Note: the PDK is modified. The flow below ran on ASAP7 with modified .lib files, in which the cells' delays, pin capacitances and power were randomly rescaled. The results are therefore not those of the original ASAP7. The other PDK files (.lef, .gds, wire RC) are unchanged.

### src/rtl/seg7_pkg.sv
// Shared types, digit count and the hex-to-segment lookup for the 8-digit scan driver.
// Segment patterns are stored active-low in {g,f,e,d,c,b,a} order.
package seg7_pkg;

  localparam int DIGITS = 8;
  localparam int NIB_W  = 4;
  localparam int DATA_W = DIGITS * NIB_W;

  typedef logic [NIB_W-1:0] nibble_t;
  typedef logic [6:0]       seg_t;

  localparam seg_t SEG_ALL_OFF_N = 7'h7F;

  localparam seg_t SEG7_LUT [16] = '{
    7'h40, 7'h79, 7'h24, 7'h30, 7'h19, 7'h12, 7'h02, 7'h78,
    7'h00, 7'h10, 7'h08, 7'h03, 7'h46, 7'h21, 7'h06, 7'h0E
  };

  function automatic seg_t seg7_decode(input nibble_t nib);
    return SEG7_LUT[nib];
  endfunction

endpackage

### src/rtl/hex_to_seg7.sv
// Combinational nibble-to-segment decoder; output is always the active-low pattern,
// the caller applies board polarity.
module hex_to_seg7
  import seg7_pkg::*;
(
  input  logic [3:0] nibble_i,
  output logic [6:0] seg_n_o
);

  assign seg_n_o = seg7_decode(nibble_i);

endmodule

### src/rtl/seg7_scan_driver.sv
// Multiplexed 8-digit hex display driver: per-digit time slots with leading dead time,
// once-per-frame shadow latch of the displayed word, optional leading-zero blanking.
module seg7_scan_driver
  import seg7_pkg::*;
#(
  parameter int SCAN_DIV    = 100000,
  parameter int BLANK_CYC   = 1000,
  parameter bit AN_ACT_LOW  = 1'b1,
  parameter bit SEG_ACT_LOW = 1'b1
) (
  input  logic        clk_100MHz,
  input  logic        rst,
  input  logic        en,
  input  logic [31:0] data,
  input  logic [7:0]  dp_mask,
  input  logic        blank_lz,
  output logic [7:0]  an,
  output logic [6:0]  seg,
  output logic        dp,
  output logic        frame_tick
);

  localparam int CW = (SCAN_DIV > 1) ? $clog2(SCAN_DIV) : 1;
  localparam int DW = $clog2(DIGITS);

  localparam logic [CW-1:0]     SLOT_LAST  = CW'(SCAN_DIV - 1);
  localparam logic [CW-1:0]     BLANK_END  = CW'(BLANK_CYC);
  localparam logic [DW-1:0]     DIGIT_LAST = DW'(DIGITS - 1);
  localparam logic [DIGITS-1:0] AN_OFF     = AN_ACT_LOW ? {DIGITS{1'b1}} : {DIGITS{1'b0}};
  localparam logic [6:0]        SEG_OFF    = SEG_ACT_LOW ? 7'h7F : 7'h00;
  localparam logic              DP_OFF     = SEG_ACT_LOW;

  generate
    if (BLANK_CYC >= SCAN_DIV) begin : g_bad_cfg
      $error("seg7_scan_driver: BLANK_CYC must be smaller than SCAN_DIV");
    end
  endgenerate

  logic [CW-1:0]     slot_cnt_q, slot_cnt_d;
  logic [DW-1:0]     digit_q, digit_d;
  logic              start_q, start_d;
  logic [DATA_W-1:0] shadow_q, shadow_d;
  logic [DIGITS-1:0] dp_shadow_q, dp_shadow_d;
  logic              lz_shadow_q, lz_shadow_d;
  logic [DIGITS-1:0] an_q, an_d;
  logic [6:0]        seg_q, seg_d;
  logic              dp_q, dp_d;
  logic              frame_tick_q, frame_tick_d;

  logic              load_shadow;
  logic [DIGITS-1:0] upper_zero;
  logic              blank_digit;
  logic              lit;
  logic [3:0]        cur_nibble;
  logic [6:0]        dec_seg_n;
  logic [6:0]        seg_n;
  logic              dp_n;
  logic [DIGITS-1:0] digit_onehot;

  // The cycle right after reset release only loads the shadow; counters hold at
  // slot 0 / digit 0 so the first displayed frame already uses the fresh word.
  always_comb begin
    slot_cnt_d  = slot_cnt_q;
    digit_d     = digit_q;
    start_d     = 1'b0;
    load_shadow = start_q;
    if (!start_q) begin
      if (slot_cnt_q == SLOT_LAST) begin
        slot_cnt_d = '0;
        if (digit_q == DIGIT_LAST) begin
          digit_d     = '0;
          load_shadow = 1'b1;
        end else begin
          digit_d = digit_q + DW'(1);
        end
      end else begin
        slot_cnt_d = slot_cnt_q + CW'(1);
      end
    end
  end

  always_comb begin
    shadow_d    = shadow_q;
    dp_shadow_d = dp_shadow_q;
    lz_shadow_d = lz_shadow_q;
    if (load_shadow) begin
      shadow_d    = data;
      dp_shadow_d = dp_mask;
      lz_shadow_d = blank_lz;
    end
  end

  genvar gi;
  generate
    for (gi = 0; gi < DIGITS; gi++) begin : g_lz
      assign upper_zero[gi] = (shadow_q[DATA_W-1:NIB_W*gi] == '0);
    end
  endgenerate

  assign blank_digit  = lz_shadow_q && (digit_q != '0) && upper_zero[digit_q];
  assign cur_nibble   = shadow_q[{digit_q, 2'b00} +: NIB_W];
  assign digit_onehot = DIGITS'(1) << digit_q;

  hex_to_seg7 u_dec (
    .nibble_i (cur_nibble),
    .seg_n_o  (dec_seg_n)
  );

  always_comb begin
    seg_n        = blank_digit ? SEG_ALL_OFF_N : dec_seg_n;
    dp_n         = ~dp_shadow_q[digit_q];
    lit          = en && (slot_cnt_q >= BLANK_END) && !blank_digit;
    an_d         = lit ? (AN_ACT_LOW ? ~digit_onehot : digit_onehot) : AN_OFF;
    seg_d        = SEG_ACT_LOW ? seg_n : ~seg_n;
    dp_d         = SEG_ACT_LOW ? dp_n : ~dp_n;
    frame_tick_d = !start_q && (slot_cnt_q == '0) && (digit_q == '0);
    if (start_q) begin
      an_d  = AN_OFF;
      seg_d = SEG_OFF;
      dp_d  = DP_OFF;
    end
  end

  always_ff @(posedge clk_100MHz or negedge rst) begin
    if (!rst) begin
      slot_cnt_q   <= '0;
      digit_q      <= '0;
      start_q      <= 1'b1;
      shadow_q     <= '0;
      dp_shadow_q  <= '0;
      lz_shadow_q  <= 1'b0;
      an_q         <= AN_OFF;
      seg_q        <= SEG_OFF;
      dp_q         <= DP_OFF;
      frame_tick_q <= 1'b0;
    end else begin
      slot_cnt_q   <= slot_cnt_d;
      digit_q      <= digit_d;
      start_q      <= start_d;
      shadow_q     <= shadow_d;
      dp_shadow_q  <= dp_shadow_d;
      lz_shadow_q  <= lz_shadow_d;
      an_q         <= an_d;
      seg_q        <= seg_d;
      dp_q         <= dp_d;
      frame_tick_q <= frame_tick_d;
    end
  end

  assign an         = an_q;
  assign seg        = seg_q;
  assign dp         = dp_q;
  assign frame_tick = frame_tick_q;

endmodule

### config.mk
export PLATFORM = asap7
export DESIGN_NAME = seg7_scan_driver
export DESIGN_NICKNAME = d
export VERILOG_FILES = /design/src/rtl/seg7_pkg.sv /design/src/rtl/hex_to_seg7.sv /design/src/rtl/seg7_scan_driver.sv
export SDC_FILE = /design/constraint.sdc
export NUM_CORES = 1
export LEC_CHECK = 0
export ABC_AREA = 0
export BC_NLDM_LIB_FILES = /design/modified/asap7sc7p5t_AO_RVT_FF_nldm_211120.lib /design/modified/asap7sc7p5t_INVBUF_RVT_FF_nldm_220122.lib /design/modified/asap7sc7p5t_OA_RVT_FF_nldm_211120.lib /design/modified/asap7sc7p5t_SIMPLE_RVT_FF_nldm_211120.lib /design/modified/asap7sc7p5t_SEQ_RVT_FF_nldm_220123.lib
export BUFFER_PORTS_ARGS = -buffer_cell BUFx3_ASAP7_75t_R
export CAP_MARGIN = 20
export CELL_PAD_IN_SITES_DETAIL_PLACEMENT = 1
export CELL_PAD_IN_SITES_GLOBAL_PLACEMENT = 2
export CORE_MARGIN = 1.5
export CORE_UTILIZATION = 35
export CORNER = BC
export DETAILED_ROUTE_END_ITERATION = 8
export GPL_ROUTABILITY_DRIVEN = 0
export PLACE_DENSITY_LB_ADDON = 0.1
export SLEW_MARGIN = 20
export SYNTH_ARGS = -nofsm -noshare
export SYNTH_HDL_FRONTEND = slang
export SYNTH_SLANG_ARGS = --single-unit
### constraint.sdc
# times in ps, capacitances in fF
create_clock -name clk_100MHz -period 410 [get_ports clk_100MHz]
set_clock_uncertainty 20 [all_clocks]
set_input_delay 82 -clock clk_100MHz [delete_from_list [all_inputs] [get_ports clk_100MHz]]
set_output_delay 82 -clock clk_100MHz [all_outputs]
set_load 1 [all_outputs]
### asap7_excerpts/config.mk
# Some lines of asap7/config.mk
# A value set with ?= is a default, which the design's own settings replace.
export DONT_USE_CELLS          = *x1p*_ASAP7* *xp*_ASAP7*
export DONT_USE_CELLS          += SDF* ICG*
export IO_PLACER_H             ?= M4
export IO_PLACER_V             ?= M5
export PLACE_DENSITY ?= 0.60
export MIN_ROUTING_LAYER       ?= M2
export MIN_CLK_ROUTING_LAYER   ?= M4
export MAX_ROUTING_LAYER       ?= M7
### asap7_excerpts/tech.lef
# Some lines of asap7/lef/asap7_tech_1x_201209.lef
LAYER M1
  TYPE ROUTING ;
  DIRECTION VERTICAL ;
  PITCH 0.036 ;
  WIDTH 0.018 ;
END M1
LAYER M2
  TYPE ROUTING ;
  DIRECTION HORIZONTAL ;
  WIDTH 0.018 ;
  PITCH 0.045 0.036 ;
END M2
LAYER M3
  TYPE ROUTING ;
  DIRECTION VERTICAL ;
  PITCH 0.036 ;
  WIDTH 0.018 ;
END M3
LAYER M4
  TYPE ROUTING ;
  DIRECTION HORIZONTAL ;
  PITCH 0.048 ;
  WIDTH 0.024 ;
END M4
LAYER M5
  TYPE ROUTING ;
  DIRECTION VERTICAL ;
  PITCH 0.048 ;
  WIDTH 0.024 ;
END M5
LAYER M6
  TYPE ROUTING ;
  DIRECTION HORIZONTAL ;
  PITCH 0.064 ;
  WIDTH 0.032 ;
END M6
LAYER M7
  TYPE ROUTING ;
  DIRECTION VERTICAL ;
  PITCH 0.064 ;
  WIDTH 0.032 ;
  TYPE ROUTING ;
  DIRECTION VERTICAL ;
END M7
# Some lines of asap7/lef/asap7sc7p5t_28_R_1x_220121a.lef
SITE asap7sc7p5t
  CLASS CORE ;
  SIZE 0.054 BY 0.270 ;
END asap7sc7p5t
### asap7_excerpts/setRC.tcl
# Some lines of asap7/setRC.tcl
# kohm/um and fF/um, for estimates until the routed wires are extracted.
set_layer_rc -layer M2 -resistance 4.62311E-02 -capacitance 1.84542E-01
set_layer_rc -layer M3 -resistance 3.63251E-02 -capacitance 1.53955E-01
set_layer_rc -layer M4 -resistance 2.03083E-02 -capacitance 1.89434E-01
set_layer_rc -layer M5 -resistance 1.93005E-02 -capacitance 1.71593E-01
set_layer_rc -layer M6 -resistance 1.18619E-02 -capacitance 1.76146E-01
set_layer_rc -layer M7 -resistance 1.25311E-02 -capacitance 1.47030E-01
set_wire_rc -signal -resistance 3.23151E-02 -capacitance 1.73323E-01
set_wire_rc -clock -resistance 5.13971E-02 -capacitance 1.44549E-01
### asap7_excerpts/modified/cells.lib
/* modified .lib (not the original values) */
/* Excerpt of the modified library that the flow read. It holds, for a selection of cell families,
   the type with the most instances after synthesis (run 1). Some cells of the worst setup path
   after layout (run 1) are included. Some of that path's arcs have their delay table, with only the
   index points near the path's slews and loads. The other tables are samples, cut to their first
   index points. All files have the units and conditions of the first. Other cells, attributes and
   tables are omitted. */
/* /design/modified/asap7sc7p5t_AO_RVT_FF_nldm_211120.lib (modified) */
library (asap7sc7p5t_AO_RVT_FF_nldm_211120) {
  delay_model : table_lookup;
  capacitive_load_unit (1,ff);
  leakage_power_unit : "1pW";
  time_unit : "1ps";
  voltage_unit : "1V";
  input_threshold_pct_fall : 50;
  input_threshold_pct_rise : 50;
  nom_voltage : 0.77;
  output_threshold_pct_fall : 50;
  output_threshold_pct_rise : 50;
  slew_lower_threshold_pct_fall : 10;
  slew_lower_threshold_pct_rise : 10;
  slew_upper_threshold_pct_fall : 90;
  slew_upper_threshold_pct_rise : 90;
  lu_table_template (delay_template_7x7_x1) {
    variable_1 : input_net_transition;
    variable_2 : total_output_net_capacitance;
  }
  power_lut_template (power_template_7x7_x1) {
    variable_1 : input_transition_time;
    variable_2 : total_output_net_capacitance;
  }
  cell (AO21x1_ASAP7_75t_R) {
    area : 0.08748;
    leakage_power () {
      value : 127.944;
    }
    pin (Y) {
      direction : output;
      function : "(A1 * A2) + (B)";
      max_capacitance : 46.08;
      timing () {
        related_pin : "A1";
        timing_sense : positive_unate;
        timing_type : combinational;
        cell_rise (delay_template_7x7_x1) {
          index_1 ("5, 10, 20");
          index_2 ("0.72, 1.44, 2.88");
          values ( \
            "9.72135, 11.5147, 14.7269", \
            "10.4135, 12.2098, 15.4178", \
            "11.5596, 13.3888, 16.6308" \
          );
        }
      }
      internal_power () {
        related_pin : "B";
        when : "(!A1 * !A2)";
        rise_power (power_template_7x7_x1) {
          index_1 ("5, 10, 20");
          index_2 ("0.72, 1.44, 2.88");
          values ( \
            "0.11958, 0.125206, 0.130085", \
            "0.113839, 0.118468, 0.123517", \
            "0.110477, 0.114673, 0.120006" \
          );
        }
      }
    }
    pin (A1) {
      direction : input;
      capacitance : 0.477406;
      rise_capacitance : 0.477406;
      fall_capacitance : 0.47093;
    }
    pin (A2) {
      direction : input;
      capacitance : 0.488313;
      rise_capacitance : 0.488313;
      fall_capacitance : 0.488181;
    }
    pin (B) {
      direction : input;
      capacitance : 0.488537;
      rise_capacitance : 0.48265;
      fall_capacitance : 0.488537;
    }
  }
}
/* /design/modified/asap7sc7p5t_INVBUF_RVT_FF_nldm_220122.lib (modified) */
library (asap7sc7p5t_INVBUF_RVT_FF_nldm_211120) {
  lu_table_template (delay_template_7x7_x1) {
    variable_1 : input_net_transition;
    variable_2 : total_output_net_capacitance;
  }
  cell (BUFx2_ASAP7_75t_R) {
    area : 0.0729;
    leakage_power () {
      value : 159.171;
    }
    pin (Y) {
      direction : output;
      function : "A";
      max_capacitance : 92.16;
      timing () {
        related_pin : "A";
        timing_sense : positive_unate;
        timing_type : combinational;
        cell_rise (delay_template_7x7_x1) {
          index_1 ("5, 10, 20");
          index_2 ("1.44, 2.88");
          values ( \
            "10.7797, 12.7225", \
            "12.075, 14.0128", \
            "14.3705, 16.2962" \
          );
        }
      }
    }
    pin (A) {
      direction : input;
      capacitance : 0.565501;
      rise_capacitance : 0.565501;
      fall_capacitance : 0.565172;
    }
  }
  cell (INVx1_ASAP7_75t_R) {
    area : 0.04374;
    leakage_power () {
      value : 58.7092;
    }
    pin (Y) {
      direction : output;
      function : "!A";
      max_capacitance : 46.08;
      timing () {
        related_pin : "A";
        timing_sense : negative_unate;
        timing_type : combinational;
        cell_rise (delay_template_7x7_x1) {
          index_1 ("5, 10, 20");
          index_2 ("0.72, 1.44");
          values ( \
            "3.80956, 5.2581", \
            "4.89367, 6.49158", \
            "6.42789, 8.5504" \
          );
        }
      }
    }
    pin (A) {
      direction : input;
      capacitance : 0.676879;
      rise_capacitance : 0.676841;
      fall_capacitance : 0.676879;
    }
  }
}
/* /design/modified/asap7sc7p5t_OA_RVT_FF_nldm_211120.lib (modified) */
library (asap7sc7p5t_OA_RVT_FF_nldm_211120) {
  lu_table_template (delay_template_7x7_x1) {
    variable_1 : input_net_transition;
    variable_2 : total_output_net_capacitance;
  }
  cell (OA211x2_ASAP7_75t_R) {
    area : 0.11664;
    leakage_power () {
      value : 216.444;
    }
    pin (Y) {
      direction : output;
      function : "(A1 * B * C) + (A2 * B * C)";
      max_capacitance : 92.16;
      timing () {
        related_pin : "A1";
        timing_sense : positive_unate;
        timing_type : combinational;
        cell_rise (delay_template_7x7_x1) {
          index_1 ("5, 10, 20");
          index_2 ("1.44, 2.88, 5.76");
          values ( \
            "13.3577, 15.348, 18.6352", \
            "14.3373, 16.2616, 19.5646", \
            "16.2233, 18.1943, 21.4849" \
          );
        }
      }
    }
    pin (A1) {
      direction : input;
      capacitance : 0.530343;
      rise_capacitance : 0.525906;
      fall_capacitance : 0.530343;
    }
    pin (A2) {
      direction : input;
      capacitance : 0.559011;
      rise_capacitance : 0.558666;
      fall_capacitance : 0.559011;
    }
    pin (B) {
      direction : input;
      capacitance : 0.428277;
      rise_capacitance : 0.428277;
      fall_capacitance : 0.421685;
    }
    pin (C) {
      direction : input;
      capacitance : 0.438316;
      rise_capacitance : 0.438316;
      fall_capacitance : 0.430359;
    }
  }
}
/* /design/modified/asap7sc7p5t_SIMPLE_RVT_FF_nldm_211120.lib (modified) */
library (asap7sc7p5t_SIMPLE_RVT_FF_nldm_250407) {
  lu_table_template (delay_template_7x7) {
    variable_1 : input_net_transition;
    variable_2 : total_output_net_capacitance;
  }
  power_lut_template (power_template_7x7) {
    variable_1 : input_transition_time;
    variable_2 : total_output_net_capacitance;
  }
  cell (AND2x4_ASAP7_75t_R) {
    area : 0.1458;
    pin (Y) {
      direction : output;
      function : "(A * B)";
      max_capacitance : 184.32;
      timing () {
        related_pin : "B";
        timing_sense : positive_unate;
        timing_type : combinational;
        cell_rise (delay_template_7x7) {
          index_1 ("5, 10, 20");
          index_2 ("2.88, 5.76, 11.52");
          values ( \
            "16.2971, 19.1924, 24.1986", \
            "17.9873, 20.8781, 25.8842", \
            "20.978, 23.8859, 28.8904" \
          );
        }
      }
    }
    pin (A) {
      direction : input;
      capacitance : 0.992895;
      rise_capacitance : 0.992895;
      fall_capacitance : 0.972998;
    }
    pin (B) {
      direction : input;
      capacitance : 0.956824;
      rise_capacitance : 0.955126;
      fall_capacitance : 0.956824;
    }
  }
  cell (AND3x1_ASAP7_75t_R) {
    area : 0.08748;
    cell_leakage_power : 128.32;
    leakage_power () {
      value : 128.32;
    }
    pin (Y) {
      direction : output;
      function : "(A * B * C)";
      max_capacitance : 46.08;
    }
    pin (A) {
      direction : input;
      capacitance : 0.574923;
      rise_capacitance : 0.574131;
      fall_capacitance : 0.574923;
    }
    pin (B) {
      direction : input;
      capacitance : 0.538953;
      rise_capacitance : 0.538953;
      fall_capacitance : 0.529123;
    }
    pin (C) {
      direction : input;
      capacitance : 0.567967;
      rise_capacitance : 0.567967;
      fall_capacitance : 0.557461;
    }
  }
  cell (MAJx2_ASAP7_75t_R) {
    area : 0.13122;
    cell_leakage_power : 297.862;
    leakage_power () {
      value : 297.862;
    }
    pin (Y) {
      direction : output;
      function : "(A * B) + (A * C) + (B * C)";
      max_capacitance : 92.16;
      timing () {
        related_pin : "A";
        timing_sense : positive_unate;
        timing_type : combinational;
        cell_rise (delay_template_7x7) {
          index_1 ("5, 10, 20");
          index_2 ("1.44, 2.88");
          values ( \
            "16.5783, 19.1432", \
            "18.0192, 20.5801", \
            "20.8694, 23.4227" \
          );
        }
      }
    }
    pin (A) {
      direction : input;
      capacitance : 0.640286;
      rise_capacitance : 0.640286;
      fall_capacitance : 0.63999;
    }
    pin (B) {
      direction : input;
      capacitance : 1.21318;
      rise_capacitance : 1.20246;
      fall_capacitance : 1.21318;
    }
    pin (C) {
      direction : input;
      capacitance : 1.04475;
      rise_capacitance : 1.04227;
      fall_capacitance : 1.04475;
    }
  }
  cell (NAND2x1_ASAP7_75t_R) {
    area : 0.08748;
    cell_leakage_power : 182.557;
    leakage_power () {
      value : 182.557;
    }
    pin (Y) {
      direction : output;
      function : "(!A) + (!B)";
      max_capacitance : 46.08;
      timing () {
        related_pin : "A";
        timing_sense : negative_unate;
        timing_type : combinational;
        cell_rise (delay_template_7x7) {
          index_1 ("5, 10, 20");
          index_2 ("0.72, 1.44");
          values ( \
            "8.53043, 10.7329", \
            "10.3334, 12.549", \
            "13.5237, 16.16" \
          );
        }
      }
    }
    pin (A) {
      direction : input;
      capacitance : 0.992662;
      rise_capacitance : 0.992662;
      fall_capacitance : 0.961685;
    }
    pin (B) {
      direction : input;
      capacitance : 0.994106;
      rise_capacitance : 0.992625;
      fall_capacitance : 0.994106;
    }
  }
  cell (NOR2x1_ASAP7_75t_R) {
    area : 0.08748;
    cell_leakage_power : 118.352;
    leakage_power () {
      value : 118.352;
    }
    pin (Y) {
      direction : output;
      function : "(!A * !B)";
      max_capacitance : 46.08;
      timing () {
        related_pin : "A";
        timing_sense : negative_unate;
        timing_type : combinational;
        cell_rise (delay_template_7x7) {
          index_1 ("5, 10");
          index_2 ("0.72, 1.44");
          values ( \
            "4.94239, 6.31843", \
            "5.83015, 7.25011" \
          );
        }
      }
      internal_power () {
        related_pin : "B";
        rise_power (power_template_7x7) {
          index_1 ("5, 10");
          index_2 ("0.72, 1.44, 2.88");
          values ( \
            "0.693505, 0.709532, 0.722422", \
            "0.675686, 0.688977, 0.706492" \
          );
        }
      }
    }
    pin (A) {
      direction : input;
      capacitance : 0.806186;
      rise_capacitance : 0.779035;
      fall_capacitance : 0.806186;
    }
    pin (B) {
      direction : input;
      capacitance : 0.817101;
      rise_capacitance : 0.817101;
      fall_capacitance : 0.81565;
    }
  }
  cell (OR2x2_ASAP7_75t_R) {
    area : 0.08748;
    pin (Y) {
      direction : output;
      function : "(A) + (B)";
      max_capacitance : 92.16;
      timing () {
        related_pin : "B";
        timing_sense : positive_unate;
        timing_type : combinational;
        cell_fall (delay_template_7x7) {
          index_1 ("10, 20, 40");
          index_2 ("1.44, 2.88, 5.76");
          values ( \
            "18.9558, 21.579, 25.9656", \
            "22.197, 24.8056, 29.2022", \
            "27.1307, 29.8344, 34.3117" \
          );
        }
      }
    }
    pin (A) {
      direction : input;
      capacitance : 0.38466;
      rise_capacitance : 0.376212;
      fall_capacitance : 0.38466;
    }
    pin (B) {
      direction : input;
      capacitance : 0.383268;
      rise_capacitance : 0.383268;
      fall_capacitance : 0.382886;
    }
  }
  cell (OR3x1_ASAP7_75t_R) {
    area : 0.08748;
    cell_leakage_power : 144.885;
    leakage_power () {
      value : 144.885;
    }
    pin (Y) {
      direction : output;
      function : "(A) + (B) + (C)";
      max_capacitance : 46.08;
    }
    pin (A) {
      direction : input;
      capacitance : 0.437976;
      rise_capacitance : 0.437976;
      fall_capacitance : 0.437153;
    }
    pin (B) {
      direction : input;
      capacitance : 0.410835;
      rise_capacitance : 0.402978;
      fall_capacitance : 0.410835;
    }
    pin (C) {
      direction : input;
      capacitance : 0.433;
      rise_capacitance : 0.424219;
      fall_capacitance : 0.433;
    }
  }
  cell (OR5x1_ASAP7_75t_R) {
    area : 0.11664;
    pin (Y) {
      direction : output;
      function : "(A) + (B) + (C) + (D) + (E)";
      max_capacitance : 46.08;
      timing () {
        related_pin : "D";
        timing_sense : positive_unate;
        timing_type : combinational;
        cell_fall (delay_template_7x7) {
          index_1 ("5, 10, 20, 40");
          index_2 ("2.88, 5.76");
          values ( \
            "42.1015, 51.1902", \
            "43.088, 52.1869", \
            "44.8539, 53.9544", \
            "47.9005, 57.0094" \
          );
        }
      }
    }
    pin (A) {
      direction : input;
      capacitance : 0.380118;
      rise_capacitance : 0.380118;
      fall_capacitance : 0.378842;
    }
    pin (B) {
      direction : input;
      capacitance : 0.35006;
      rise_capacitance : 0.342426;
      fall_capacitance : 0.35006;
    }
    pin (C) {
      direction : input;
      capacitance : 0.348718;
      rise_capacitance : 0.340713;
      fall_capacitance : 0.348718;
    }
    pin (D) {
      direction : input;
      capacitance : 0.34899;
      rise_capacitance : 0.340363;
      fall_capacitance : 0.34899;
    }
    pin (E) {
      direction : input;
      capacitance : 0.376305;
      rise_capacitance : 0.367129;
      fall_capacitance : 0.376305;
    }
  }
  cell (TIEHIx1_ASAP7_75t_R) {
    area : 0.04374;
    cell_leakage_power : 1.31457;
    leakage_power () {
      value : 1.31457;
    }
    pin (H) {
      direction : output;
      function : "1";
    }
  }
  cell (XOR2x2_ASAP7_75t_R) {
    area : 0.16038;
    cell_leakage_power : 362.756;
    leakage_power () {
      value : 362.756;
    }
    pin (Y) {
      direction : output;
      function : "(A * !B) + (!A * B)";
      max_capacitance : 92.16;
      timing () {
        related_pin : "B";
        timing_sense : non_unate;
        timing_type : combinational;
        cell_rise (delay_template_7x7) {
          index_1 ("5, 10, 20, 40");
          index_2 ("1.44, 2.88");
          values ( \
            "27.3197, 30.3307", \
            "29.2009, 32.2205", \
            "32.6051, 35.6221", \
            "37.6983, 40.7017" \
          );
        }
      }
    }
    pin (A) {
      direction : input;
      capacitance : 0.886285;
      rise_capacitance : 0.81766;
      fall_capacitance : 0.886285;
    }
    pin (B) {
      direction : input;
      capacitance : 0.962749;
      rise_capacitance : 0.962749;
      fall_capacitance : 0.956928;
    }
  }
}
/* /design/modified/asap7sc7p5t_SEQ_RVT_FF_nldm_220123.lib (modified) */
library (asap7sc7p5t_SEQ_RVT_FF_nldm_220123) {
  lu_table_template (delay_template_7x7) {
    variable_1 : input_net_transition;
    variable_2 : total_output_net_capacitance;
  }
  power_lut_template (passive_power_template_7x1) {
    variable_1 : input_transition_time;
  }
  cell (DFFASRHQNx1_ASAP7_75t_R) {
    area : 0.37908;
    leakage_power () {
      value : 461.424;
    }
    pin (QN) {
      direction : output;
      function : "IQN";
      max_capacitance : 46.08;
      timing () {
        related_pin : "CLK";
        timing_sense : non_unate;
        timing_type : rising_edge;
        cell_fall (delay_template_7x7) {
          index_1 ("10, 20, 40");
          index_2 ("1.44, 2.88, 5.76, 11.52");
          values ( \
            "46.1757, 53.124, 63.7174, 80.8061", \
            "49.2513, 56.209, 66.803, 83.8888", \
            "53.8128, 60.7604, 71.3629, 88.4591" \
          );
        }
      }
    }
    pin (CLK) {
      direction : input;
      capacitance : 0.352206;
      rise_capacitance : 0.352206;
      fall_capacitance : 0.352071;
      internal_power () {
        when : "(!D * !RESETN * !SETN * !QN)";
        rise_power (passive_power_template_7x1) {
          index_1 ("5, 10, 20");
          values ( \
            "0.50844, 0.501083, 0.493957" \
          );
        }
      }
    }
    pin (D) {
      direction : input;
      capacitance : 0.4364;
      rise_capacitance : 0.4364;
      fall_capacitance : 0.434358;
    }
    pin (RESETN) {
      direction : input;
      capacitance : 0.562036;
      rise_capacitance : 0.562036;
      fall_capacitance : 0.560212;
    }
    pin (SETN) {
      direction : input;
      capacitance : 0.815122;
      rise_capacitance : 0.813477;
      fall_capacitance : 0.815122;
    }
    ff (IQN,IQNN) {
      clear : "!SETN";
      clocked_on : "CLK";
      next_state : "!D";
      preset : "!RESETN";
    }
  }
}
# results with the modified .lib
The excerpt's cells in the synthesized netlist (run 1)
Cells by type: DFFASRHQNx1 (count 79, area 29.947 um^2); AO21x1 (count 58, area 5.074 um^2); INVx1 (count 37, area 1.618 um^2); NOR2x1 (count 35, area 3.062 um^2); BUFx2 (count 35, area 2.552 um^2); OR3x1 (count 24, area 2.100 um^2); AND3x1 (count 22, area 1.925 um^2); NAND2x1 (count 17, area 1.487 um^2); XOR2x2 (count 10, area 1.604 um^2); OA211x2 (count 9, area 1.050 um^2); OR5x1 (count 4, area 0.467 um^2); OR2x2 (count 4, area 0.350 um^2); AND2x4 (count 1, area 0.146 um^2); MAJx2 (count 1, area 0.131 um^2); TIEHIx1 (count 1, area 0.044 um^2); types not in the excerpt (14) (count 75, area 8.354 um^2); total (count 412, area 59.909 um^2).

Slew, load and delay along the final worst setup path (run 1)
Loads are pin plus wire capacitance. Wire resistance can move a delay away from a plain table lookup.

Kind: register to register. Launch clock arrival: 37.8 ps.

Arc by arc: DFFASRHQNx1 (timing arc CLK -> QN, transitions rise -> fall, input wire delay 0.0 ps, input slew 13.0 ps, fanout 7, output load 5.73 fF, cell delay 64.3 ps); OR5x1 (timing arc C -> Y, transitions fall -> fall, input wire delay 0.3 ps, input slew 45.6 ps, fanout 2, output load 1.08 fF, cell delay 40.7 ps); OR5x1 (timing arc D -> Y, transitions fall -> fall, input wire delay 0.1 ps, input slew 14.7 ps, fanout 4, output load 3.13 fF, cell delay 44.6 ps); OR3x1 (timing arc C -> Y, transitions fall -> fall, input wire delay 0.3 ps, input slew 26.5 ps, fanout 2, output load 1.47 fF, cell delay 27.6 ps); OR2x2 (timing arc B -> Y, transitions fall -> fall, input wire delay 0.1 ps, input slew 13.7 ps, fanout 3, output load 2.69 fF, cell delay 22.3 ps); OR3x1 (timing arc C -> Y, transitions fall -> fall, input wire delay 0.1 ps, input slew 12.3 ps, fanout 2, output load 1.71 fF, cell delay 26.0 ps); XOR2x2 (timing arc B -> Y, transitions fall -> rise, input wire delay 0.1 ps, input slew 15.3 ps, fanout 1, output load 1.12 fF, cell delay 30.3 ps); AND2x4 (timing arc B -> Y, transitions rise -> rise, input wire delay 0.1 ps, input slew 9.4 ps, fanout 1, output load 0.49 fF, cell delay 15.4 ps).

Arrival: 310.2 ps. Data required time: 415.2 ps. Path slack: 104.9 ps.

# results with the modified .lib
==> results of run 1 <==
## where the power goes
| group | total [mW] | switching [mW] | internal, mW |
|---|---|---|---|
| sequential | 0.426 | 0.0269 | 0.399 |
| combinational | 0.155 | 0.0490 | 0.106 |
| clock | 0.168 | 0.0790 | 0.0890 |
| total | 0.749 | 0.155 | 0.594 |
## critical path, delay by kind of cell, from the launching register on
family	cells	cell delay, ps
AND/OR/NAND/NOR	6	177
flip-flops	1	64
XOR/XNOR	1	30
## state kept, by name, indices dropped and copies added, names as in the netlist
name         count
an               8
digit_q          3
dp               1
dp_shadow_q      8
frame_tick       1
lz_shadow_q      1
seg              7
shadow_q        32
slot_cnt_q      17
start_q          1
## cell usage after synthesis
| cell | instances | area (µm²) |
|---|---|---|
| AND2x2 | 20 | 1.750 |
| AND2x4 | 1 | 0.1458 |
| AND3x1 | 22 | 1.925 |
| AND4x1 | 14 | 1.429 |
| AND5x1 | 2 | 0.2333 |
| AO21x1 | 58 | 5.074 |
| AO221x1 | 5 | 0.7290 |
| AO32x1 | 2 | 0.2333 |
| AOI211x1 | 2 | 0.3499 |
| AOI21x1 | 2 | 0.2333 |
| AOI221x1 | 1 | 0.2041 |
| BUFx2 | 35 | 2.552 |
| DFFASRHQNx1 | 79 | 29.95 |
| INVx1 | 37 | 1.618 |
| MAJx2 | 1 | 0.1312 |
| NAND2x1 | 17 | 1.487 |
| NOR2x1 | 35 | 3.062 |
| NOR3x1 | 2 | 0.3208 |
| OA211x2 | 9 | 1.050 |
| OA21x2 | 8 | 0.8165 |
| OAI21x1 | 6 | 0.6998 |
| OR2x2 | 4 | 0.3499 |
| OR3x1 | 24 | 2.100 |
| OR4x1 | 5 | 0.5103 |
| OR5x1 | 4 | 0.4666 |
| TIEHIx1 | 1 | 0.04374 |
| TIELOx1 | 1 | 0.04374 |
| XNOR2x2 | 5 | 0.8019 |
| XOR2x2 | 10 | 1.604 |
## kinds of logic (layout without fill, tap and decap cells)
group,after synthesis,in the layout,share of synthesized area
AO/OA/AOI/OAI,93,93,0.1567
XOR/XNOR,15,15,0.04016
adder cells (fa/ha/maj),1,1,0.002190
buffers and inverters,72,117,0.06960
flip-flops,79,79,0.4999
other,2,80,0.001460
AND/OR/NAND/NOR,150,150,0.2300
## metal layers
layer | up-vias | share of wire | GRT usage
M1 | 1547 | - | -
M3 | 133 | 0.49 | 0.1150
M7 | - | 0 | 0
M4 | 44 | 0.050 | 0.01815
M2 | 2234 | 0.42 | 0.1282
M6 | 0 | 0 | 0
M5 | 0 | 0.043 | 0.02530
## worst max path at each step
stage,end,slack (ps),cells past startpoint
floorplan,slot_cnt_q[16]$_DFFE_PN0N_,116,7
global placement,slot_cnt_q[16]$_DFFE_PN0N_,109,7
detailed placement,slot_cnt_q[16]$_DFFE_PN0N_,106,7
CTS,slot_cnt_q[16]$_DFFE_PN0N_,105,7
global route,slot_cnt_q[16]$_DFFE_PN0N_,98,7
finish,slot_cnt_q[16]$_DFFE_PN0N_,105,7
## metrics by stage
step                std cells  cell area (µm²)  power, mW
finish                    631            70.84     0.7488
global route              631            70.84     0.7718
CTS                       631            70.84     0.7547
detailed placement        616            69.31     0.5898
global placement          616            69.31     0.5885
floorplan                 490            63.32     0.5568
## layout make-up
cell class,instances,area share
clock buffers,14,0.02058
clock inverters,1,0.001029
inverters,37,0.02284
multi-input cells,259,0.3637
flip-flops and latches,79,0.4227
well taps,96,0.03951
tie cells,80,0.04939
repair buffers,65,0.08026
==> run summary, run 1 <==
CP Launch Point -> slot_cnt_q[7]$_DFFE_PN0N_
Synth warnings -> 1
WHS Endpoint -> shadow_q[2]$_DFFE_PN0P_
CP Class -> reg -> reg
Fraction of layout cells with a size suffix above 1 -> 0.2598
DR WL/cell -> 1.924 µm
Register area share after synthesis -> 0.4999
Slowest CP cell -> DFFASRHQNx1
DRT Pass-1 Iters -> 2
CP max FO -> 7
FP Rows -> 48
Mapped cell area -> 59.91 µm²
Setup TNS -> 0 ps
Pwr/cell area -> 10,570 mW/mm²
Finish-stage setup viols -> 0
Worst r2r path cells -> 7
Fin worst setup slack -> 104.9 ps
Pre-CTS WS -> 106.1 ps
Highest ir drop seen on vdd -> 2.240 mV
Iter 0 DRT Violations -> 91
Total Wirelength -> 1214 µm
Nature of the critical path endpoint -> flop
Clk slew on worst S/H paths -> 13 ps
Core Area -> 169.4 µm²
Worst hold slack -> 27.02 ps
CTS Sinks -> 79
Starting density of the core -> 0.3537
RR Startpoint -> slot_cnt_q[7]$_DFFE_PN0N_
Hpwl dp -> 902.6 µm
I/O pin cnt -> 61
Max-slew headroom -> 0.5391
Measured slew at the worst slew-check pin -> 147.5 ps
Die width -> 16.08 µm
DRT M2 WL -> 506 µm
CTS buffer count -> 9
Clk Latency, worst-skew pair -> 38 ps
H-tree Lvls -> 3
Post-cts hold buffer count -> 0
Post-CTS resize count -> 0
DR WL M3 -> 594 µm
Reg-to-Reg End -> slot_cnt_q[16]$_DFFE_PN0N_
Die area -> 258.7 µm²
Startpoint Class -> flop
Filler cells -> 1,056
Core Util, Final -> 0.4183
Vias -> 3,958
Critical Path RT -> 415 ps
M4 WL -> 61 µm
Avg Synthesized Cell Area -> 0.1454 µm²
Port Buffers -> 60
Antenna cells -> 0
Status -> finished clean
First-pass GRT wire length -> 1977 µm
Final worst-path cycle share -> 0.7440
Tmin final -> 305.1 ps
CP peak stage delay -> 64 ps
Final hold vios -> 0
Clock Tree Root -> BUFx4
Fmax -> 3278 MHz
Leakage -> 71.42 nW
Total global-route track usage -> 0.05862
Post CTS Setup Buffer Count -> 0
TritonCTS clock tree -> built
Critical path, cell by cell -> OR5x1, OR5x1, OR3x1, OR2x2, OR3x1, XOR2x2, AND2x4
Area growth, synth to finish -> 18.25%
Largest net degree at the start of global routing -> 80
Cell count after synthesis -> 412
Most frequent cells in the layout -> DFFASRHQNx1 (79), TIEHIx1 (79), BUFx3 (65), AO21x1 (58), INVx1 (37)
Die Span Y -> 16.08 µm
Reg area -> 29.95 µm²
Worst Min Path Start -> shadow_q[2]$_DFFE_PN0P_
Vias per cell -> 6.273
FF-to-FF setup slack -> 105 ps
# DRC -> 0
Multi-input logic area -> 25.76 µm²
Max Slew Vio Count -> 0
Final-stage net count -> 575
Distinct cells, synth -> 29
Grt ovf -> 0
Hold WC Path Type -> reg -> reg
Routed Antenna Nets -> 0
Vias in the first global route -> 3,945
Clk buf depth -> 2
WP data arrival -> 310 ps
Max Cap Viol -> 0
FF+latch count, synth -> 79
Hold-critical path depth -> 2
RSZ-0062 raised after global routing -> false
(Power assumes the default switching activity.)
==> inputs of run 2 (changes only) <==
ABC_AREA = 1   (was 0)
clock period = 295 ps   (was 410 ps; I/O delays follow)
# results with the modified .lib
==> run 2 against run 1 <==
Fmax grew 30%. Via count grew 29%. Sequential share of layout area shrank 9.9 points. Core utilization shrank 0.82 points. Routed wire length grew 37%. Power grew 52%. Critical path type unchanged. Largest power group unchanged.
==> run summary, run 2 <==
Status -> finished clean (unchanged)
Post-CTS resize count -> 0 (unchanged)
Die area -> 332.4 µm² (was 258.7 µm²)
Finish-stage setup viols -> 0 (unchanged)
Critical path, cell by cell -> NOR2x1, NAND2x1, NOR2x1, INVx1, NOR3x1, INVx2, NOR2x2, INVx1, OAI21x1, AOI21x1 (was OR5x1, OR5x1, OR3x1, OR2x2, OR3x1, XOR2x2, AND2x4)
Clk buf depth -> 2 (unchanged)
Avg Synthesized Cell Area -> 0.1415 µm² (was 0.1454 µm²)
Clock Tree Root -> BUFx4 (unchanged)
Hold-critical path depth -> 3 (was 2)
Total Wirelength -> 1667 µm (was 1214 µm)
CP peak stage delay -> 63 ps (was 64 ps)
Hpwl dp -> 1221 µm (was 902.6 µm)
I/O pin cnt -> 61 (unchanged)
Max-slew headroom -> 0.5011 (was 0.5391)
Measured slew at the worst slew-check pin -> 159.6 ps (was 147.5 ps)
Synth warnings -> 1 (unchanged)
CP bufs+invs -> 3 (was 0)
Top Registers -> shadow_q x32, slot_cnt_q x17 (unchanged)
Max reg flops -> 32 (unchanged)
Distinct cells, synth -> 38 (was 29)
Fmax -> 4258 MHz (was 3278 MHz)
Most frequent cells in the layout -> INVx1 (93), NOR2x1 (92), DFFASRHQNx1 (79), TIEHIx1 (79), BUFx3 (67) (was DFFASRHQNx1 (79), TIEHIx1 (79), BUFx3 (65), AO21x1 (58), INVx1 (37))
Mapped cell area -> 81.21 µm² (was 59.91 µm²)
Die width -> 18.23 µm (was 16.08 µm)
Worst hold slack -> 5.158 ps (was 27.02 ps)
Worst r2r path cells -> 10 (was 7)
Iter 0 DRT Violations -> 65 (was 91)
Core Area -> 225.3 µm² (was 169.4 µm²)
Max Cap Viol -> 0 (unchanged)
FF+latch count, synth -> 79 (unchanged)
Final-stage net count -> 747 (was 575)
Clk Latency, worst-skew pair -> 39 ps (was 38 ps)
Final Non-Filler Cells -> 818 (was 631)
Most common cell after layout, fill and taps aside -> INVx1
Area growth, synth to finish -> 13.79% (was 18.25%)
Routed Antenna Nets -> 0 (unchanged)
Tmin final -> 234.9 ps (was 305.1 ps)
Placed instance count -> 802 (was 616)
Commonest cells post-synth -> INVx1 (93), NOR2x1 (92), DFFASRHQNx1 (79) (was DFFASRHQNx1 (79), AO21x1 (58), INVx1 (37))
Slowest CP cell -> DFFASRHQNx1 (unchanged)
Clk slew on worst S/H paths -> 15 ps (was 13 ps)
Hold WC Path Type -> in -> reg (was reg -> reg)
Final hold vios -> 0 (unchanged)
Filler cells -> 1,436 (was 1,056)
Vias per cell -> 6.249 (was 6.273)
Vias in the first global route -> 5,156 (was 3,945)
Die Span Y -> 18.23 µm (was 16.08 µm)
Max Slew Vio Count -> 0 (unchanged)
Startpoint Class -> flop (unchanged)
Delay-heaviest family, CP -> simple AND/OR/NAND/NOR gates (unchanged)
Cell count after synthesis -> 574 (was 412)
First-pass GRT wire length -> 2708 µm (was 1977 µm)
WP data arrival -> 238 ps (was 310 ps)
Post-synth ARST share -> 1.000 (unchanged)
Levels on crit path -> 10 (was 7)
Antenna cells -> 0 (unchanged)
CP Class -> reg -> reg (unchanged)
DRT Pass-1 Iters -> 3 (was 2)
Vias -> 5,112 (was 3,958)
Final worst-path cycle share -> 0.7962 (was 0.7440)
Post CTS Setup Buffer Count -> 0 (unchanged)
CTS Sinks -> 79 (unchanged)
Top-count cell post-synth -> INVx1 (was DFFASRHQNx1)
Critical Path RT -> 298 ps (was 415 ps)
Post-synth top area share -> 0.3688 (was 0.4999)
Starting density of the core -> 0.3604 (was 0.3537)
Fraction of layout cells with a size suffix above 1 -> 0.2994 (was 0.2598)
CP max FO -> 42 (was 7)
Largest net degree at the start of global routing -> 80 (unchanged)
TritonCTS clock tree -> built (unchanged)
Nature of the critical path endpoint -> flop (unchanged)
Leakage -> 102.6 nW (was 71.42 nW)
Top reg by flops -> shadow_q (unchanged)
DR WL/cell -> 2.038 µm (was 1.924 µm)
# DRC -> 0 (unchanged)
Area contributors post-synth -> DFFASRHQNx1 (37%), NOR3x1 (12%), NOR2x1 (9.9%), NOR2x2 (9.0%), OA211x2 (6.0%) (was DFFASRHQNx1 (50%), AO21x1 (8.5%), NOR2x1 (5.1%), BUFx2 (4.3%), OR3x1 (3.5%))
Total global-route track usage -> 0.06423 (was 0.05862)
Post-cts hold buffer count -> 0 (unchanged)
Grt ovf -> 0 (unchanged)
Highest ir drop seen on vdd -> 3.829 mV (was 2.240 mV)
Tot Pwr -> 1.135 mW (was 748.8 µW)
Port Buffers -> 60 (unchanged)
RSZ-0062 raised after global routing -> false (unchanged)
Main synth FF type -> DFFASRHQNx1 (unchanged)
Pwr/cell area -> 12,290 mW/mm² (was 10,570 mW/mm²)
CTS buffer count -> 9 (unchanged)
Synth area leader -> DFFASRHQNx1 (unchanged)
FP Rows -> 55 (was 48)
Register area share after synthesis -> 0.3688 (was 0.4999)
H-tree Lvls -> 3 (unchanged)
Setup TNS -> 0 ps (unchanged)
-- run 2: area by class of cell --
type                       instances  area [µm²]  share of cell area
clock buffer                      15       1.531             0.01657
clock inverter                     1     0.07290           0.0007889
inverter                         108       5.030             0.05443
multi-input combinational        356       42.97              0.4650
sequential                        79       29.95              0.3241
tap                              110       3.208             0.03471
tie                               80       3.499             0.03787
timing repair buffer              69       6.153             0.06658
-- run 2: per-stage QoR --
stage | setup slack (ps) | instance area, µm² | utilization
2_1_floorplan | 112.6 | 84.62 | -
3_3_place_gp | 64.71 | 90.80 | 0.4030
3_5_place_dp | 62.86 | 90.80 | 0.4030
4_1_cts | 58.71 | 92.41 | 0.4101
5_1_grt | 49.19 | 92.41 | 0.4101
6_report | 60.12 | 92.41 | 0.4101
-- run 2: path summary, 6_finish.rpt --
kind | startpoint | end | slack (ps)
worst min register to register | slot_cnt_q[1]$_DFFE_PN0N_ | slot_cnt_q[1]$_DFFE_PN0N_ | 26
max in group asynchronous | rst | dp$_DFF_PN1_ | 175
worst max register to register | slot_cnt_q[4]$_DFFE_PN0N_ | slot_cnt_q[16]$_DFFE_PN0N_ | 60
min in group asynchronous | rst | shadow_q[11]$_DFFE_PN0P_ | 14
worst max-delay path | slot_cnt_q[4]$_DFFE_PN0N_ | slot_cnt_q[16]$_DFFE_PN0N_ | 60
worst min-delay path | data[22] | shadow_q[22]$_DFFE_PN0P_ | 5
-- run 2: where the power goes --
part           switching (mW)  internal [mW]
clock network           0.114          0.132
logic                   0.118          0.148
registers              0.0407          0.583
-- run 2: metal layers --
metal / vias up / global-route usage / wire length [µm] / part of all wire
M1: 2006 / - / - / -
M2: 2912 / 0.1494 / 721 / 0.43
M3: 159 / 0.1299 / 824 / 0.49
M4: 35 / 0.01496 / 72 / 0.043
M5: 0 / 0.01884 / 48 / 0.029
M6: 0 / 0 / 0 / 0
M7: - / 0 / 0 / 0
-- run 2: logic make-up after synthesis --
family,Yosys count,synth area share
other,2,0.001077
DFF,79,0.3688
xor gates and xnor gates,7,0.01418
buffers and inverters,137,0.1011
and+or+nand+nor,237,0.3526
AOI/OAI and AO/OA,112,0.1623
-- run 2: tightest hold or removal path, stage by stage --
cell    delay, ps
BUFx3           8
NOR3x1          7
NOR2x2          5
==> inputs of run 3 (changes only) <==
clock period = 230 ps   (was 295 ps; I/O delays follow)
# results with the modified .lib
==> run 3 against run 2 <==
Critical path depth decreased by 2. Highest routed layer unchanged. Fmax increased by 13%. Setup slack got worse by 37 ps. Clock power increased by 42%. Die area unchanged.
==> run summary, run 3 (synthesis gave the netlist of run 2 again) <==
CP Class -> reg -> reg (unchanged)
Port Buffers -> 60 (unchanged)
Die Span Y -> 18.23 µm (unchanged)
Sw Share -> 0.2400 (was 0.2398)
Measured slew at the worst slew-check pin -> 122.9 ps (was 159.6 ps)
Antenna cells -> 0 (unchanged)
Reg power frac -> 0.524 (was 0.549)
Startpoint Class -> flop (unchanged)
Core Util, Final -> 0.4320 (was 0.4101)
Die area -> 332.4 µm² (unchanged)
Leakage -> 109.7 nW (was 102.6 nW)
Largest net degree at the start of global routing -> 60 (was 80)
First-pass GRT wire length -> 2733 µm (was 2708 µm)
Final Non-Filler Cells -> 879 (was 818)
FF-to-FF setup slack -> 23 ps (was 60 ps)
Max Slew Vio Count -> 0 (unchanged)
CTS buffer count -> 9 (unchanged)
Placed instance count -> 807 (was 802)
Top Registers -> shadow_q x32, slot_cnt_q x17 (unchanged)
Core Area -> 225.3 µm² (unchanged)
Pre-CTS WS -> 29.95 ps (was 62.86 ps)
Final worst-path cycle share -> 0.9007 (was 0.7962)
Reg-to-Reg End -> shadow_q[24]$_DFFE_PN0P_ (was slot_cnt_q[16]$_DFFE_PN0N_)
Finish-stage setup viols -> 0 (unchanged)
Multi-input logic area -> 42.97 µm² (unchanged)
Tot Pwr -> 1.517 mW (was 1.135 mW)
Combinational power share -> 0.246 (was 0.234)
DRT Pass-1 Iters -> 2 (was 3)
Setup TNS -> 0 ps (unchanged)
RR Startpoint -> slot_cnt_q[9]$_DFFE_PN0N_ (was slot_cnt_q[4]$_DFFE_PN0N_)
Clk Latency, worst-skew pair -> 40 ps (was 39 ps)
Worst hold slack -> 3.038 ps (was 5.158 ps)
CTS Sinks -> 79 (unchanged)
Pwr/cell area -> 15,580 mW/mm² (was 12,290 mW/mm²)
CP max FO -> 27 (was 42)
Clock share of power -> 0.230 (was 0.216)
Switching power -> 364.0 µW (was 272.3 µW)
Max reg flops -> 32 (unchanged)
Grt ovf -> 0 (unchanged)
Tmin final -> 207.2 ps (was 234.9 ps)
Post-place instance area -> 91.47 µm² (was 90.80 µm²)
Post CTS Setup Buffer Count -> 0 (unchanged)
Final-stage net count -> 808 (was 747)
Worst Min Path Start -> data[30] (was data[22])
TritonCTS clock tree -> built (unchanged)
Critical path, cell by cell -> NOR2x1, AND3x1, INVx1, NOR2x1, AOI21x1, BUFx6f, NOR3x1, NOR2x2 (was NOR2x1, NAND2x1, NOR2x1, INVx1, NOR3x1, INVx2, NOR2x2, INVx1, OAI21x1, AOI21x1)
CP peak stage delay -> 66 ps (was 63 ps)
Starting density of the core -> 0.3604 (unchanged)
Iter 0 DRT Violations -> 73 (was 65)
H-tree Lvls -> 3 (unchanged)
Post-CTS resize count -> 0 (unchanged)
DR WL/cell -> 1.947 µm (was 2.038 µm)
Hold-critical path depth -> 4 (was 3)
Routed Antenna Nets -> 0 (unchanged)
Critical Path RT -> 234 ps (was 298 ps)
WHS Endpoint -> shadow_q[30]$_DFFE_PN0P_ (was shadow_q[22]$_DFFE_PN0P_)
Highest ir drop seen on vdd -> 3.870 mV (was 3.829 mV)
Vias per cell -> 6.030 (was 6.249)
Worst r2r path cells -> 8 (was 10)
RSZ-0062 raised after global routing -> false (unchanged)
Clk buf depth -> 2 (unchanged)
Total global-route track usage -> 0.06491 (was 0.06423)
Most common cell after layout, fill and taps aside -> INVx1 (unchanged)
Die width -> 18.23 µm (unchanged)
# DRC -> 0 (unchanged)
Internal -> 1.153 mW (was 863.0 µW)
Hold WC Path Type -> in -> reg (unchanged)
Area growth, synth to finish -> 19.87% (was 13.79%)
Status -> finished clean (unchanged)
Max Cap Viol -> 0 (unchanged)
Vias -> 5,300 (was 5,112)
Hpwl dp -> 1250 µm (was 1221 µm)
Crit-path most repeated cell -> NOR2x1
Final hold vios -> 0 (unchanged)
Nature of the critical path endpoint -> flop (unchanged)
Clock Tree Root -> BUFx4 (unchanged)
Reg area -> 29.95 µm² (unchanged)
Top reg by flops -> shadow_q (unchanged)
FP Rows -> 55 (unchanged)
Max-slew headroom -> 0.6160 (was 0.5011)
Clk slew on worst S/H paths -> 14 ps (was 15 ps)
WP data arrival -> 211 ps (was 238 ps)
I/O pin cnt -> 61 (unchanged)
Most frequent cells in the layout -> INVx1 (93), NOR2x1 (92), DFFASRHQNx1 (79), TIEHIx1 (79), BUFx3 (68) (was INVx1 (93), NOR2x1 (92), DFFASRHQNx1 (79), TIEHIx1 (79), BUFx3 (67))
Fmax -> 4827 MHz (was 4258 MHz)
Post-cts hold buffer count -> 43 (was 0)
Filler cells -> 1,431 (was 1,436)
Fin worst setup slack -> 22.84 ps (was 60.12 ps)
Design Area, Final -> 97.35 µm² (was 92.41 µm²)
Slowest CP cell -> DFFASRHQNx1 (unchanged)
Total Wirelength -> 1711 µm (was 1667 µm)
Vias in the first global route -> 5,298 (was 5,156)
Fraction of layout cells with a size suffix above 1 -> 0.3550 (was 0.2994)
-- run 3: cell count changes in the layout (fill, tap and decap cells not counted), sizes merged --
cell / before / now
BUF: 84 / 144
INV: 109 / 110
-- run 3: layout make-up --
type                       instances  area share
clock inverter                     2    0.001498
multi-input combinational        356      0.4414
clock buffer                      14     0.01692
timing repair buffer             130      0.1120
tap                              110     0.03295
sequential                        79      0.3076
tie                               80     0.03594
inverter                         108     0.05167
-- run 3: routing by layer --
layer / vias up / global-route usage / routed length [µm]
M7: - / 0 / 0
M6: 0 / 0 / 0
M5: 0 / 0.01664 / 47
M4: 41 / 0.01805 / 96
M3: 155 / 0.1350 / 865
M2: 2976 / 0.1459 / 701
M1: 2128 / - / -
-- run 3: worst max-delay path, delay by kind of cell, from the launching register on --
kind | cells | cell delay [ps]
compound gates | 1 | 9
buf+inv | 2 | 23
flops | 1 | 66
simple gates | 5 | 55
-- run 3: power by group through the flow --
stage / logic (mW) / clock network, mW / registers [mW]
after floorplan: 0.283 / 0 / 0.804
after CTS: 0.371 / 0.357 / 0.795
after global routing: 0.393 / 0.374 / 0.798
after detailed placement: 0.353 / 0 / 0.811
after global placement: 0.351 / 0 / 0.810
final: 0.374 / 0.349 / 0.794
-- run 3: worst max-delay path by stage --
stage | startpoint | endpoint | cells after the start
after floorplan | digit_q[0]$_DFFE_PN0P_ | seg[6]$_DFF_PN1_ | 10
after global placement | slot_cnt_q[5]$_DFFE_PN0N_ | shadow_q[14]$_DFFE_PN0P_ | 9
after detailed placement | slot_cnt_q[1]$_DFFE_PN0N_ | slot_cnt_q[16]$_DFFE_PN0N_ | 10
after CTS | slot_cnt_q[1]$_DFFE_PN0N_ | slot_cnt_q[16]$_DFFE_PN0N_ | 10
after global routing | slot_cnt_q[14]$_DFFE_PN0N_ | shadow_q[24]$_DFFE_PN0P_ | 9
final | slot_cnt_q[9]$_DFFE_PN0N_ | shadow_q[24]$_DFFE_PN0P_ | 8
